$ cat config.mk
export PLATFORM = ihp-sg13g2
export DESIGN_NAME = seg_595_scan
export DESIGN_NICKNAME = d
export VERILOG_FILES = /design/src/rtl/seg595_pkg.sv /design/src/rtl/seg_595_scan_bin2bcd.sv /design/src/rtl/seg_595_scan.sv
export SDC_FILE = /design/constraint.sdc
export NUM_CORES = 1
export LEC_CHECK = 0
export ABC_AREA = 1
export BUFFER_PORTS_ARGS = -buffer_cell sg13g2_buf_2
export CORE_UTILIZATION = 45
export CTS_CLUSTER_DIAMETER = 200
export DETAILED_ROUTE_END_ITERATION = 8
export MAX_ROUTING_LAYER = Metal4
export PLACE_DENSITY_LB_ADDON = 0.3
export SLEW_MARGIN = 20
export SYNTH_ARGS = -nofsm -noshare
export SYNTH_HDL_FRONTEND = slang
export SYNTH_SLANG_ARGS = --single-unit
$ cat constraint.sdc
create_clock -name sys_clk -period 2.05 [get_ports sys_clk]
set_input_delay 0.41 -clock sys_clk [delete_from_list [all_inputs] [get_ports sys_clk]]
set_output_delay 0.41 -clock sys_clk [all_outputs]
set_load 0.005 [all_outputs]
$ cat src/rtl/seg595_pkg.sv
`default_nettype none
// ----------------------------------------------------------------------
// seg595_pkg : shared constants, types and digit encoder for seg_595_scan
// rev 1.0
// ----------------------------------------------------------------------
package seg595_pkg;

    localparam int N_DIGITS = 6;
    localparam int WORD_W   = 14;

    // Active-low segment codes, dp on bit 7
    localparam logic [7:0] SEG_0     = 8'hC0;
    localparam logic [7:0] SEG_1     = 8'hF9;
    localparam logic [7:0] SEG_2     = 8'hA4;
    localparam logic [7:0] SEG_3     = 8'hB0;
    localparam logic [7:0] SEG_4     = 8'h99;
    localparam logic [7:0] SEG_5     = 8'h92;
    localparam logic [7:0] SEG_6     = 8'h82;
    localparam logic [7:0] SEG_7     = 8'hF8;
    localparam logic [7:0] SEG_8     = 8'h80;
    localparam logic [7:0] SEG_9     = 8'h90;
    localparam logic [7:0] SEG_BLANK = 8'hFF;
    localparam logic [7:0] SEG_MINUS = 8'hBF;

    typedef enum logic [1:0] {
        IDLE  = 2'd0,
        SHIFT = 2'd1,
        LATCH = 2'd2
    } shift_state_t;

    typedef logic [N_DIGITS-1:0][7:0] frame_t;

    typedef struct packed {
        logic [4*N_DIGITS-1:0] bcd;
        logic [N_DIGITS-1:0]   point;
        logic                  sign;
        logic                  seg_en;
    } conv_t;

    function automatic logic [7:0] seg_of(input logic [3:0] d);
        logic [7:0] code;
        case (d)
            4'd0:    code = SEG_0;
            4'd1:    code = SEG_1;
            4'd2:    code = SEG_2;
            4'd3:    code = SEG_3;
            4'd4:    code = SEG_4;
            4'd5:    code = SEG_5;
            4'd6:    code = SEG_6;
            4'd7:    code = SEG_7;
            4'd8:    code = SEG_8;
            4'd9:    code = SEG_9;
            default: code = SEG_BLANK;
        endcase
        return code;
    endfunction

endpackage
`default_nettype wire

$ cat src/rtl/seg_595_scan_bin2bcd.sv
`default_nettype none
// ----------------------------------------------------------------------
// bin2bcd_seq : free-running 20-bit to 6-digit BCD shift-add-3 converter
// rev 1.0
// ----------------------------------------------------------------------
module bin2bcd_seq
    import seg595_pkg::*;
(
    input  logic        clk,
    input  logic        rst_n,
    input  logic [19:0] data,
    input  logic [5:0]  point,
    input  logic        sign,
    input  logic        seg_en,
    output logic        done,
    output conv_t       result
);

    localparam logic [19:0] SAT_MAX = 20'd999_999;

    logic [4:0]  iter;
    logic [19:0] bin;
    logic [23:0] bcd;
    logic [23:0] bcd_adj;
    logic [5:0]  point_s;
    logic        sign_s;
    logic        seg_en_s;

    always_comb begin
        bcd_adj = bcd;
        for (int i = 0; i < N_DIGITS; i++) begin
            if (bcd[4*i +: 4] >= 4'd5)
                bcd_adj[4*i +: 4] = bcd[4*i +: 4] + 4'd3;
        end
    end

    // iter 0 is the load cycle; iterations 1..20 shift one binary bit each
    always_ff @(posedge clk or negedge rst_n) begin
        if (!rst_n) begin
            iter     <= 5'd0;
            bin      <= '0;
            bcd      <= '0;
            point_s  <= '0;
            sign_s   <= 1'b0;
            seg_en_s <= 1'b0;
            done     <= 1'b0;
        end else begin
            done <= 1'b0;
            if (iter == 5'd0) begin
                bin      <= (data > SAT_MAX) ? SAT_MAX : data;
                bcd      <= '0;
                point_s  <= point;
                sign_s   <= sign;
                seg_en_s <= seg_en;
                iter     <= 5'd1;
            end else begin
                bcd <= {bcd_adj[22:0], bin[19]};
                bin <= {bin[18:0], 1'b0};
                if (iter == 5'd20) begin
                    iter <= 5'd0;
                    done <= 1'b1;
                end else begin
                    iter <= iter + 5'd1;
                end
            end
        end
    end

    assign result = '{bcd: bcd, point: point_s, sign: sign_s, seg_en: seg_en_s};

endmodule
`default_nettype wire

$ cat src/rtl/seg_595_scan.sv
`default_nettype none
// ----------------------------------------------------------------------
// seg_595_scan : six-digit seven-segment scanner driving a 74HC595 chain
// rev 1.0
// ----------------------------------------------------------------------
module seg_595_scan
    import seg595_pkg::*;
#(
    parameter int CNT_1MS_MAX = 49_999
)(
    input  logic        sys_clk,
    input  logic        sys_rst_n,
    input  logic [19:0] data,
    input  logic [5:0]  point,
    input  logic        sign,
    input  logic        seg_en,
    output logic        stcp,
    output logic        shcp,
    output logic        ds,
    output logic        oe
);

    localparam int CW = $clog2(CNT_1MS_MAX + 1);

    logic [CW-1:0]     dwell;
    logic [2:0]        digit;
    logic              tick;
    logic              conv_done;
    conv_t             conv_res;
    conv_t             latest;
    frame_t            disp;
    frame_t            fresh;
    logic [7:0]        seg_cur;
    logic [5:0]        sel_cur;
    logic [WORD_W-1:0] word_next;

    shift_state_t      state;
    logic [WORD_W-1:0] word;
    logic [1:0]        phase;
    logic [3:0]        bit_idx;
    logic              hold;

    bin2bcd_seq u_bcd (
        .clk    (sys_clk),
        .rst_n  (sys_rst_n),
        .data   (data),
        .point  (point),
        .sign   (sign),
        .seg_en (seg_en),
        .done   (conv_done),
        .result (conv_res)
    );

    function automatic frame_t frame_codes(input conv_t c);
        frame_t              f;
        logic [N_DIGITS-1:0] blank;
        logic                live;
        logic                sign_used;
        logic [7:0]          code;
        f         = '0;
        blank     = '0;
        live      = 1'b0;
        sign_used = 1'b0;
        for (int k = N_DIGITS - 1; k >= 0; k--) begin
            live     = live | (c.bcd[4*k +: 4] != 4'd0) | c.point[k] | (k == 0);
            blank[k] = !live;
        end
        // Blank digits form a contiguous top run, so the first one met is the sign slot
        for (int k = 0; k < N_DIGITS; k++) begin
            if (!blank[k]) begin
                code = seg_of(c.bcd[4*k +: 4]);
            end else if (c.sign && !sign_used) begin
                code      = SEG_MINUS;
                sign_used = 1'b1;
            end else begin
                code = SEG_BLANK;
            end
            if (c.point[k])
                code[7] = 1'b0;
            if (!c.seg_en)
                code = SEG_BLANK;
            f[k] = code;
        end
        return f;
    endfunction

    assign tick  = (dwell == CW'(CNT_1MS_MAX));
    assign fresh = frame_codes(latest);

    // Digit 0 uses the frame being loaded this very tick
    assign seg_cur   = (digit == 3'd0) ? fresh[0] : disp[digit];
    assign sel_cur   = 6'b000001 << digit;
    assign word_next = {seg_cur, sel_cur};

    always_ff @(posedge sys_clk or negedge sys_rst_n) begin
        if (!sys_rst_n) begin
            dwell  <= '0;
            digit  <= 3'd0;
            latest <= '0;
            disp   <= {N_DIGITS{SEG_BLANK}};
        end else begin
            if (tick) begin
                dwell <= '0;
                digit <= (digit == 3'(N_DIGITS - 1)) ? 3'd0 : digit + 3'd1;
                if (digit == 3'd0)
                    disp <= fresh;
            end else begin
                dwell <= dwell + CW'(1);
            end
            if (conv_done)
                latest <= conv_res;
        end
    end

    // Each bit spans phases 0..3: ds set on entry to phase 0, shcp high in 2 and 3
    always_ff @(posedge sys_clk or negedge sys_rst_n) begin
        if (!sys_rst_n) begin
            state   <= IDLE;
            word    <= '0;
            phase   <= 2'd0;
            bit_idx <= 4'd0;
            hold    <= 1'b0;
            ds      <= 1'b0;
            shcp    <= 1'b0;
            stcp    <= 1'b0;
            oe      <= 1'b1;
        end else begin
            oe <= 1'b0;
            case (state)
                IDLE: begin
                    if (tick) begin
                        state   <= SHIFT;
                        word    <= word_next;
                        ds      <= word_next[0];
                        phase   <= 2'd0;
                        bit_idx <= 4'd0;
                        shcp    <= 1'b0;
                    end
                end
                SHIFT: begin
                    if (phase == 2'd3) begin
                        shcp  <= 1'b0;
                        phase <= 2'd0;
                        if (bit_idx == 4'(WORD_W - 1)) begin
                            state <= LATCH;
                            stcp  <= 1'b1;
                            hold  <= 1'b0;
                        end else begin
                            bit_idx <= bit_idx + 4'd1;
                            ds      <= word[bit_idx + 4'd1];
                        end
                    end else begin
                        phase <= phase + 2'd1;
                        shcp  <= (phase >= 2'd1);
                    end
                end
                LATCH: begin
                    if (hold) begin
                        state <= IDLE;
                        stcp  <= 1'b0;
                    end else begin
                        hold <= 1'b1;
                    end
                end
                default: begin
                    state <= IDLE;
                    shcp  <= 1'b0;
                    stcp  <= 1'b0;
                end
            endcase
        end
    end

endmodule
`default_nettype wire
==> run summary, run 1 <==
Yosys warning total: 1
Num CTS Buffers: 49
First DRT Iteration DRCs: 347
Synth top area share: 57.1%
Syn-to-layout area delta: 14.7%
largest net degree at the start of global routing: 17
final instance area: 17300 sq um
hold path depth: 3
Worst EP arrival: 2.00 ns
Final setup viols: 0
Max Cap Viol: 0
Setup TNS Final: 0 ns
I/O Buffers: 33
Distinct cells, synth: 30
Slew Limit Fails: 0
Buf+Inv Stages, Crit Path: 0
worst path cell trace: nand2_2 > nor3_2 > nand4_1 > nor3_2 > nand3_1 > nor3_2 > nand2_2 > nand2b_2 > nor2b_2
antenna cells: 0
vias in the first global route: 6878
# nets final: 1113
Syn Inst Count: 958
clock transition at the registers of the reported paths: 0.03 ns
RSZ-0062 raised after global routing: false
layout cell share with drive strength beyond 1: 9.02%
Least-Margin Pin Slew: 0.335 ns
cell taking the most area after synthesis: dfrbpq_1
Root Driver: buf_8
Worst Path Required: 2.30 ns
Metal3 wire length: 11.4 mm
Metal2 wire length: 12.8 mm
Period Utilization, post-route: 85.2%
Routed Antenna Nets: 0
Ports: 34
CP max-delay cell: nand4_1
status: complete, but fails checks
CTS sink cnt: 176
Setup CP Type: reg -> reg
CTS Hold Bufs: 0
DR DRC count: 0
per-cell routed wire length: 22.7 um
post_cts resized: 0
Post-Syn Area: 15100 sq um
synth top area cells: dfrbpq_1 (57%), o21ai_1 (7.7%), nand2_1 (6.7%)
Worst Path Max Fanout: 7
synthesized net count: 988
depth of the worst register-to-register path: 9
most common cell type on the critical path: nor3_2
dominant synthesized flop cell: dfrbpq_1
final WL: 24.9 mm
crit path time final: 1.75 ns
row cnt: 48
sequential area share after synthesis: 57.1%
Pwr Density: 545 nW/um^2
Starting Density: 45.5%
Fin. Hold Viols: 0
via count: 6592
fmax: 0.572 GHz
drt pass-1 iters: 5
Synth Register Bits: 176
Max stage delay on crit path: 0.32 ns
Detail Placement HPWL: 18.7 mm
DR vias/cell: 6.01
failing checks: fanout limit
crit-path leading delay family: simple AND/OR/NAND/NOR gates
Setup Buffers After CTS: 0
CORE AREA: 33200 sq um
gp weighted congestion: 0.675
Filler cells: 1845
initial antenna violation count: 0
startpoint types: flop
Die X: 218 um
Clk Latency, worst-skew pair: 0.38 ns
HP Class: in -> reg
Fin Clk Skew: 0.0162 ns
Die H: 218 um
DR WL Metal4: 657 um
total grt overflow: 0
clock buffer depth: 3
Max transition margin: 86.6%
# Taps: 0
crit end category: flop
first-pass GRT wire length: 41.1 mm
Mapped Avg Cell Area: 15.8 sq um
die area: 47600 sq um
overall routing resource usage: 9.96%
CP Depth: 9
Leak: 1.09 uW
CTS tree: done
max-fanout violation count: 1
placed inst area: 15700 sq um
hold_ws: 0.201 ns
htree depth: 5
Peak VDD IR: 0.00713 V
==> metrics by stage <==
| stage | power (uW) | utilization (%) | worst slack (ns) | instances |
|---|---|---|---|---|
| 6_report | 9440 | 52.2 | 0.303 | 1097 |
| 5_1_grt | 9790 | 52.2 | 0.117 | 1097 |
| 4_1_cts | 9480 | 52.2 | 0.322 | 1097 |
| 3_5_place_dp | 6020 | 47.4 | 0.332 | 1032 |
| 3_3_place_gp | 6000 | 47.4 | 0.390 | 1032 |
| 2_1_floorplan | 5740 | - | 0.595 | 958 |
==> worst paths after layout <==
path	start	end	slack, ns
worst max-delay path	dwell[0]	dwell[15]	0.30
worst min-delay path	data[0]	u_bcd.bin[0]	0.20
worst max register to register	dwell[0]	dwell[15]	0.30
worst min register to register	u_bcd.bin[19]	u_bcd.bcd[0]	0.27
max in group asynchronous	sys_rst_n	disp[24]	1.20
min in group asynchronous	sys_rst_n	u_bcd.bcd[18]	0.30
==> registers in the layout (all words and copies together) (netlist names), 2 cells and up <==
signal         cells
phase              2
state              2
u_bcd.bin         20
bit_idx            4
dwell             16
u_bcd.point_s      6
digit              3
word              14
latest            32
u_bcd.iter         5
disp              40
u_bcd.bcd         24
==> cell usage in the layout, fill, tap and decap left out, types with 6 or more instances in the layout <==
cell | netlist | final
dfrbpq_1 | 176 | 176
nor4_1 | 10 | 10
mux2_1 | 9 | 9
nor2_1 | 102 | 102
nand4_1 | 17 | 17
nand3_1 | 35 | 35
xor2_1 | 6 | 6
nor2b_1 | 13 | 13
inv_1 | 135 | 151
buf_8 | 0 | 34
nor3_1 | 37 | 37
o21ai_1 | 128 | 128
buf_2 | 3 | 37
buf_1 | 25 | 63
a22oi_1 | 22 | 22
xnor2_1 | 9 | 9
nand2b_1 | 13 | 13
buf_16 | 0 | 16
a21o_1 | 7 | 7
nand2_1 | 139 | 139
and3_1 | 7 | 7
a21oi_1 | 45 | 45
==> layout make-up <==
class	count	area, sq um	area share (%)
Sequential cell	176	8620	49.8
Multi-Input combinational cell	617	5530	31.9
Clock inverter	16	87.1	0.503
Tie cell	1	7.26	0.0419
Inverter	136	742	4.28
Clock buffer	49	1500	8.68
Timing Repair Buffer	102	831	4.80
==> cells in the mapped netlist (all sizes together), types with 2 or more instances <==
cell type	instances
a22oi	22
nand3b	2
nor4	10
nand2b	14
nor2	104
and2	3
buf	28
dfrbpq	176
mux2	9
inv	136
nor3	40
o21ai	128
xnor2	9
xor2	6
nand4	17
nand3	35
nor2b	14
a21o	7
a221oi	3
a21oi	45
and3	7
nand2	142
==> metal layers <==
metal,global-route usage [%],vias to the layer above,share of wire [%]
Metal5,-,-,0
Metal1,-,3564,-
Metal4,0.305,0,2.6
Metal3,11.8,102,46
Metal2,17.3,2926,52
==> kinds of logic (layout without fill, tap and decap cells) <==
logic type      count (synthesis)  count (layout)  synth area share (%)
compound gates                205             205                  12.8
xor+xnor                       15              15                  1.44
buf+inv                       164             303                  6.29
flops                         176             176                  57.1
mux                             9               9                  1.08
other cells                     1               1                0.0480
simple gates                  388             388                  21.2
==> power breakdown <==
group	internal [uW]	switching, uW	total, uW
Sequential	4970	145	5120
Combinational	311	558	869
Clock	2340	1120	3460
==> tightest hold or removal path, delay by kind of cell <==
kind            cells  cell delay [ns]
compound gates      1             0.05
buf+inv             2             0.09
No activity file was read; power rests on OpenSTA's default activity.
==> inputs of run 2 (changes only) <==
--- a/config.mk
+++ b/config.mk
@@ -7,7 +7,7 @@
 export LEC_CHECK = 0
 export ABC_AREA = 1
 export BUFFER_PORTS_ARGS = -buffer_cell sg13g2_buf_2
-export CORE_UTILIZATION = 45
+export CORE_UTILIZATION = 50
 export CTS_CLUSTER_DIAMETER = 200
 export DETAILED_ROUTE_END_ITERATION = 8
 export MAX_ROUTING_LAYER = Metal4
==> constraint.sdc (replaced) <==
create_clock -name sys_clk -period 1.8 [get_ports sys_clk]
set_input_delay 0.36 -clock sys_clk [delete_from_list [all_inputs] [get_ports sys_clk]]
set_output_delay 0.36 -clock sys_clk [all_outputs]
set_load 0.005 [all_outputs]
==> run summary, run 2 (synthesis results as in run 1) <==
status: complete, but fails checks
failing checks: fanout limit
I/O Buffers: 33 (unchanged)
Hold EP: u_bcd.bin[0]
Clk Latency, worst-skew pair: 0.37 ns (about the same)
Max Cap Viol: 0 (unchanged)
pre-CTS setup slack: 0.190 ns (-0.142 ns)
HP Class: in -> reg
RSZ-0062 raised after global routing: false
Die X: 209 um (-4.3%)
final WL: 24.6 mm (-1.1%)
setup ws final: 0.174 ns (-0.128 ns)
Syn-to-layout area delta: 15.2%
fmax: 0.615 GHz (+7.5%)
R2R Path End: disp[43]
largest net degree at the start of global routing: 17 (unchanged)
drt pass-1 iters: 4 (-1)
vias in the first global route: 6713 (-2.4%)
total grt overflow: 0 (unchanged)
DR DRC count: 0 (unchanged)
max reg flops: 40 (unchanged)
row cnt: 45 (-6.3%)
Peak VDD IR: 0.00837 V (+17%)
# Taps: 0 (unchanged)
worst path cell trace: nor2_1 > inv_2 > nor2_2 > inv_1 > buf_1 > nor2_1 > nand3_1 > o21ai_1
first-pass GRT wire length: 40.3 mm (-2.0%)
Buf+Inv Stages, Crit Path: 3 (+3)
Leak: 0.854 uW (-22%)
crit path time final: 1.63 ns (-0.122 ns)
most common cell type on the critical path: nor2_1
CTS tree: done
Ports: 34 (unchanged)
gp weighted congestion: 0.679 (+0.59%)
final instance area: 17400 sq um (+0.51%)
Top Registers: disp x40, latest x32, u_bcd.bcd x24
Hold Startpoint: data[0]
Final setup viols: 0 (unchanged)
R2R Setup Slk: 0.17 ns (-0.13 ns)
Non-Filler Instances: 1108 (+1.0%)
CTS sink cnt: 176 (unchanged)
Metal3 wire length: 11.0 mm (-3.2%)
Worst Path Required: 2.04 ns (-0.26 ns)
htree depth: 5 (unchanged)
Least-Margin Pin Slew: 0.339 ns (+0.00319 ns)
Num CTS Buffers: 49 (unchanged)
dpl cells: 1040 (+0.78%)
Fin. Hold Viols: 0 (unchanged)
per-cell routed wire length: 22.2 um (-2.1%)
Fin Clk Skew: 0.00649 ns (-0.00973 ns)
crit end category: flop
Largest Register: disp
DR WL Metal4: 834 um (+27%)
clock buffer depth: 3 (unchanged)
hold_ws: 0.164 ns (-0.0371 ns)
overall routing resource usage: 10.6% (+0.65 points)
antenna cells: 0 (unchanged)
placed inst area: 15800 sq um (+0.34%)
Metal2 wire length: 12.7 mm (-0.75%)
max-fanout violation count: 1 (unchanged)
Setup CP Type: reg -> reg
Setup TNS Final: 0 ns (unchanged)
startpoint types: flop
Max stage delay on crit path: 0.23 ns (-0.09 ns)
Detail Placement HPWL: 18.5 mm (-1.0%)
initial antenna violation count: 0 (unchanged)
Reg2Reg Launch Point: digit[1]
# nets final: 1124 (+0.99%)
Routed Antenna Nets: 0 (unchanged)
Root Driver: buf_8
DR vias/cell: 6.01 (about the same)
layout cell share with drive strength beyond 1: 9.12% (+0.091 points)
Worst Path Max Fanout: 6 (-1)
Worst EP arrival: 1.86 ns (-0.14 ns)
Period Utilization, post-route: 90.3% (+5.1 points)
CTS Hold Bufs: 0 (unchanged)
crit-path leading delay family: simple AND/OR/NAND/NOR gates
most common cell after layout, fill and taps aside: dfrbpq_1
via count: 6664 (+1.1%)
Starting Density: 51.3% (+5.7 points)
hold path depth: 3 (unchanged)
Die H: 209 um (-4.3%)
CORE AREA: 29500 sq um (-11%)
CP max-delay cell: dfrbpq_1
die area: 43600 sq um (-8.4%)
Max transition margin: 86.5% (-0.13 points)
most frequent cells in the layout: dfrbpq_1 (176), inv_1 (151), nand2_1 (139)
clock transition at the registers of the reported paths: 0.03 ns (about the same)
Slew Limit Fails: 0 (unchanged)
depth of the worst register-to-register path: 8 (-1)
First DRT Iteration DRCs: 259 (-25%)
Pwr Density: 618 nW/um^2 (+13%)
[run 2: cell count changes in the layout (fill, tap and decap cells not counted)]
cell	before	now
buf_1	63	73
buf_2	37	38
nor3_1	37	36
nor3_2	3	4
[run 2: through the flow]
step | util, % | total power [uW]
after floorplan | - | 6540
after global placement | 53.5 | 6830
after detailed placement | 53.5 | 6850
after CTS | 58.9 | 10800
after global routing | 59.1 | 11100
final | 59.1 | 10800
[run 2: layout make-up]
type | count | area, sq um
fill | 1552 | 12100
sequential | 176 | 8620
multi-input combinational | 617 | 5530
clock buffer | 49 | 1500
timing repair buffer | 113 | 913
inverter | 136 | 742
clock inverter | 16 | 87.1
tie | 1 | 7.26
[run 2: worst max-delay path by stage]
| stage | startpoint | endpoint | slack [ns] | cells after the start |
|---|---|---|---|---|
| floorplan | dwell[0] | dwell[15] | 0.34 | 9 |
| global placement | digit[1] | disp[12] | 0.17 | 7 |
| detailed placement | digit[1] | disp[12] | 0.19 | 7 |
| CTS | dwell[7] | word[7] | 0.18 | 9 |
| global route | digit[1] | disp[45] | 0.05 | 9 |
| finish | digit[1] | disp[43] | 0.17 | 8 |
[run 2: what timing repair did]
action                     CTS  global route
setup endpoints to repair    0             2
resized for setup            0             1
setup buffers                0             3
[run 2: report_power, final]
group	total (uW)	switching [uW]	internal [uW]
clock	3940	1280	2660
sequential	5830	166	5660
combinational	989	636	353
total	10800	2080	8680
[run 2: metal layers]
layer   vias up  part of all wire, %  global-route usage [%]
Metal1     3602                    -                       -
Metal2     2946                   52                    18.7
Metal3      116                   45                    12.3
Metal4        0                  3.4                   0.272
Metal5        -                    0                       -
[run 2: worst register-to-register path, delay by kind of cell, from the launching register on]
family	cells	stage delay, ns
and+or+nand+nor	4	0.77
buffers and inverters	3	0.39
DFF	1	0.23
AOI/OAI and AO/OA	1	0.12
==> inputs of run 3 (changes only) <==
--- a/config.mk
+++ b/config.mk
@@ -7,12 +7,14 @@
 export LEC_CHECK = 0
 export ABC_AREA = 1
 export BUFFER_PORTS_ARGS = -buffer_cell sg13g2_buf_2
-export CORE_UTILIZATION = 50
+export CELL_PAD_IN_SITES_DETAIL_PLACEMENT = 1
+export CELL_PAD_IN_SITES_GLOBAL_PLACEMENT = 2
+export CORE_UTILIZATION = 41
 export CTS_CLUSTER_DIAMETER = 200
 export DETAILED_ROUTE_END_ITERATION = 8
 export MAX_ROUTING_LAYER = Metal4
 export PLACE_DENSITY_LB_ADDON = 0.3
-export SLEW_MARGIN = 20
+export SLEW_MARGIN = 30
 export SYNTH_ARGS = -nofsm -noshare
 export SYNTH_HDL_FRONTEND = slang
 export SYNTH_SLANG_ARGS = --single-unit
==> run summary, run 3 (synthesis results as in run 1) <==
# nets final: 1129 (+0.44%)
most frequent cells in the layout: dfrbpq_1 (176), inv_1 (151), nand2_1 (139)
CTS tree: done
clock share of power: 36.5% (about the same)
Worst Path Max Fanout: 8 (+2)
Setup CP Type: reg -> reg
Starting Density: 41.7% (-9.5 points)
drt pass-1 iters: 4 (unchanged)
Max stage delay on crit path: 0.22 ns (about the same)
Non-Filler Instances: 1113 (+0.45%)
total grt overflow: 0 (unchanged)
worst path cell trace: nand2_2 > nor3_2 > nand3_1 > inv_1 > nand2_1 > buf_1 > nor3_1 > a22oi_1
Syn-to-layout area delta: 15.8%
crit-path leading delay family: simple AND/OR/NAND/NOR gates
clock buffer depth: 3 (unchanged)
Pwr Density: 616 nW/um^2 (-0.38%)
Max transition margin: 87.0% (+0.51 points)
Root Driver: buf_8
via count: 6671 (+0.11%)
Period Utilization, post-route: 84.4% (-5.9 points)
Reg area: 8620 sq um (unchanged)
DR WL Metal4: 735 um (-12%)
crit end category: flop
Psw: 2090 uW (+0.58%)
Worst Path Required: 2.05 ns (about the same)
vias in the first global route: 7336 (+9.3%)
first-pass GRT wire length: 45.8 mm (+14%)
Routed Antenna Nets: 0 (unchanged)
antenna cells: 0 (unchanged)
row cnt: 50 (+11%)
# Taps: 0 (unchanged)
htree depth: 5 (unchanged)
Worst EP arrival: 1.77 ns (-0.09 ns)
overall routing resource usage: 10.4% (-0.23 points)
CTS sink cnt: 176 (unchanged)
Top Registers: disp x40, latest x32, u_bcd.bcd x24
switching share of power: 19.4% (+0.088 points)
Detail Placement HPWL: 21.5 mm (+16%)
Leak: 1.16 uW (+36%)
Filler cells: 2445 (+58%)
Sequential Power Share: 54.2% (about the same)
crit path time final: 1.52 ns (-0.106 ns)
Comb pwr share: 9.4% (+0.2 points)
Peak VDD IR: 0.0105 V (+26%)
most common cell after layout, fill and taps aside: dfrbpq_1
Ports: 34 (unchanged)
Metal2 wire length: 14.6 mm (+15%)
Total Power: 10800 uW (+0.13%)
die area: 51500 sq um (+18%)
CP max-delay cell: nand3_1
Largest Register: disp
setup ws final: 0.280 ns (+0.106 ns)
fmax: 0.658 GHz (+7.0%)
Num CTS Buffers: 49 (unchanged)
placed inst area: 15900 sq um (+0.75%)
P_int: 8680 uW (about the same)
dpl cells: 1048 (+0.77%)
RSZ-0062 raised after global routing: false
Final setup viols: 0 (unchanged)
final WL: 27.9 mm (+13%)
Least-Margin Pin Slew: 0.326 ns (-0.0129 ns)
Fin. Hold Viols: 0 (unchanged)
max-fanout violation count: 1 (unchanged)
CORE AREA: 36200 sq um (+23%)
Buf+Inv Stages, Crit Path: 2 (-1)
layout cell share with drive strength beyond 1: 9.25% (+0.14 points)
initial antenna violation count: 0 (unchanged)
DR vias/cell: 5.99 (-0.34%)
max reg flops: 40 (unchanged)
failing checks: fanout limit
I/O Buffers: 33 (unchanged)
final instance area: 17500 sq um (+0.51%)
Die H: 227 um (+8.7%)
HP Class: in -> reg
startpoint types: flop
DR DRC count: 0 (unchanged)
per-cell routed wire length: 25.0 um (+13%)
Setup TNS Final: 0 ns (unchanged)
status: complete, but fails checks
gp weighted congestion: 0.639 (-5.9%)
CTS Hold Bufs: 0 (unchanged)
Die X: 227 um (+8.7%)
Clk Latency, worst-skew pair: 0.37 ns (about the same)
Metal3 wire length: 12.5 mm (+14%)
Slew Limit Fails: 0 (unchanged)
pre-CTS setup slack: 0.176 ns (-0.0149 ns)
largest net degree at the start of global routing: 17 (unchanged)
multi-input logic area: 5530 sq um (unchanged)
clock transition at the registers of the reported paths: 0.03 ns (about the same)
Fin Clk Skew: 0.00382 ns (-0.00267 ns)
Max Cap Viol: 0 (unchanged)
First DRT Iteration DRCs: 283 (+9.3%)
==> run 3: changes by cell type in the layout (fill, tap and decap cells not counted), sizes merged <==
cell	previous run	this run
buf	162	167
==> run 3: power groups by stage <==
stage | Clock, uW | Combinational [uW] | Sequential (uW)
global route | 4190 | 1160 | 5870
CTS | 4000 | 1030 | 5840
detailed placement | 0 | 1020 | 5880
floorplan | 0 | 706 | 5830
finish | 3930 | 1010 | 5840
global placement | 0 | 1010 | 5870
==> run 3: layout make-up <==
type | instances | area share, %
multi-input combinational | 617 | 31.6
timing repair buffer | 118 | 5.72
tie | 1 | 0.0415
sequential | 176 | 49.3
clock buffer | 49 | 8.60
clock inverter | 16 | 0.498
inverter | 136 | 4.24
==> run 3: metal layers <==
layer   GRT usage [%]  part of all wire [%]  vias to the layer above
Metal5              -                     0                        -
Metal4          0.161                   2.6                        0
Metal3           12.0                    45                       62
Metal1              -                     -                     3612
Metal2           18.5                    52                     2997
==> run 3: through the flow <==
stage | util, % | hold slack, ns
3_3_place_gp | 43.9 | 0.258
5_1_grt | 48.3 | 0.136
6_report | 48.3 | 0.160
3_5_place_dp | 43.9 | 0.265
4_1_cts | 48.3 | 0.130
2_1_floorplan | - | 0.245
==> run 3: path summary, 6_finish.rpt <==
kind                                 end  slack, ns  depth (start not counted)          start
min                         u_bcd.bin[0]       0.16                          3        data[0]
min in group asynchronous        word[0]       0.36                          2      sys_rst_n
min reg2reg                u_bcd.iter[0]       0.27                          1  u_bcd.iter[0]
max reg2reg                     word[11]       0.28                          8       dwell[0]
max in group asynchronous      dwell[10]       1.04                          4      sys_rst_n
max                             word[11]       0.28                          8       dwell[0]
==> run 3: repair_timing <==
item / in CTS / in global routing
endpoints found under the hold margin: 0 / 0
setup buffers: 0 / 0
resized for setup: 0 / 1
setup endpoints to repair: 0 / 5
==> run 3: worst register-to-register path, stage delays in order (launching register included) <==
cell and delay, ns:
dfrbpq_1 0.21, nand2_2 0.09, nor3_2 0.20, nand3_1 0.22, inv_1 0.19, nand2_1 0.14, buf_1 0.17, nor3_1 0.12
a22oi_1 0.07
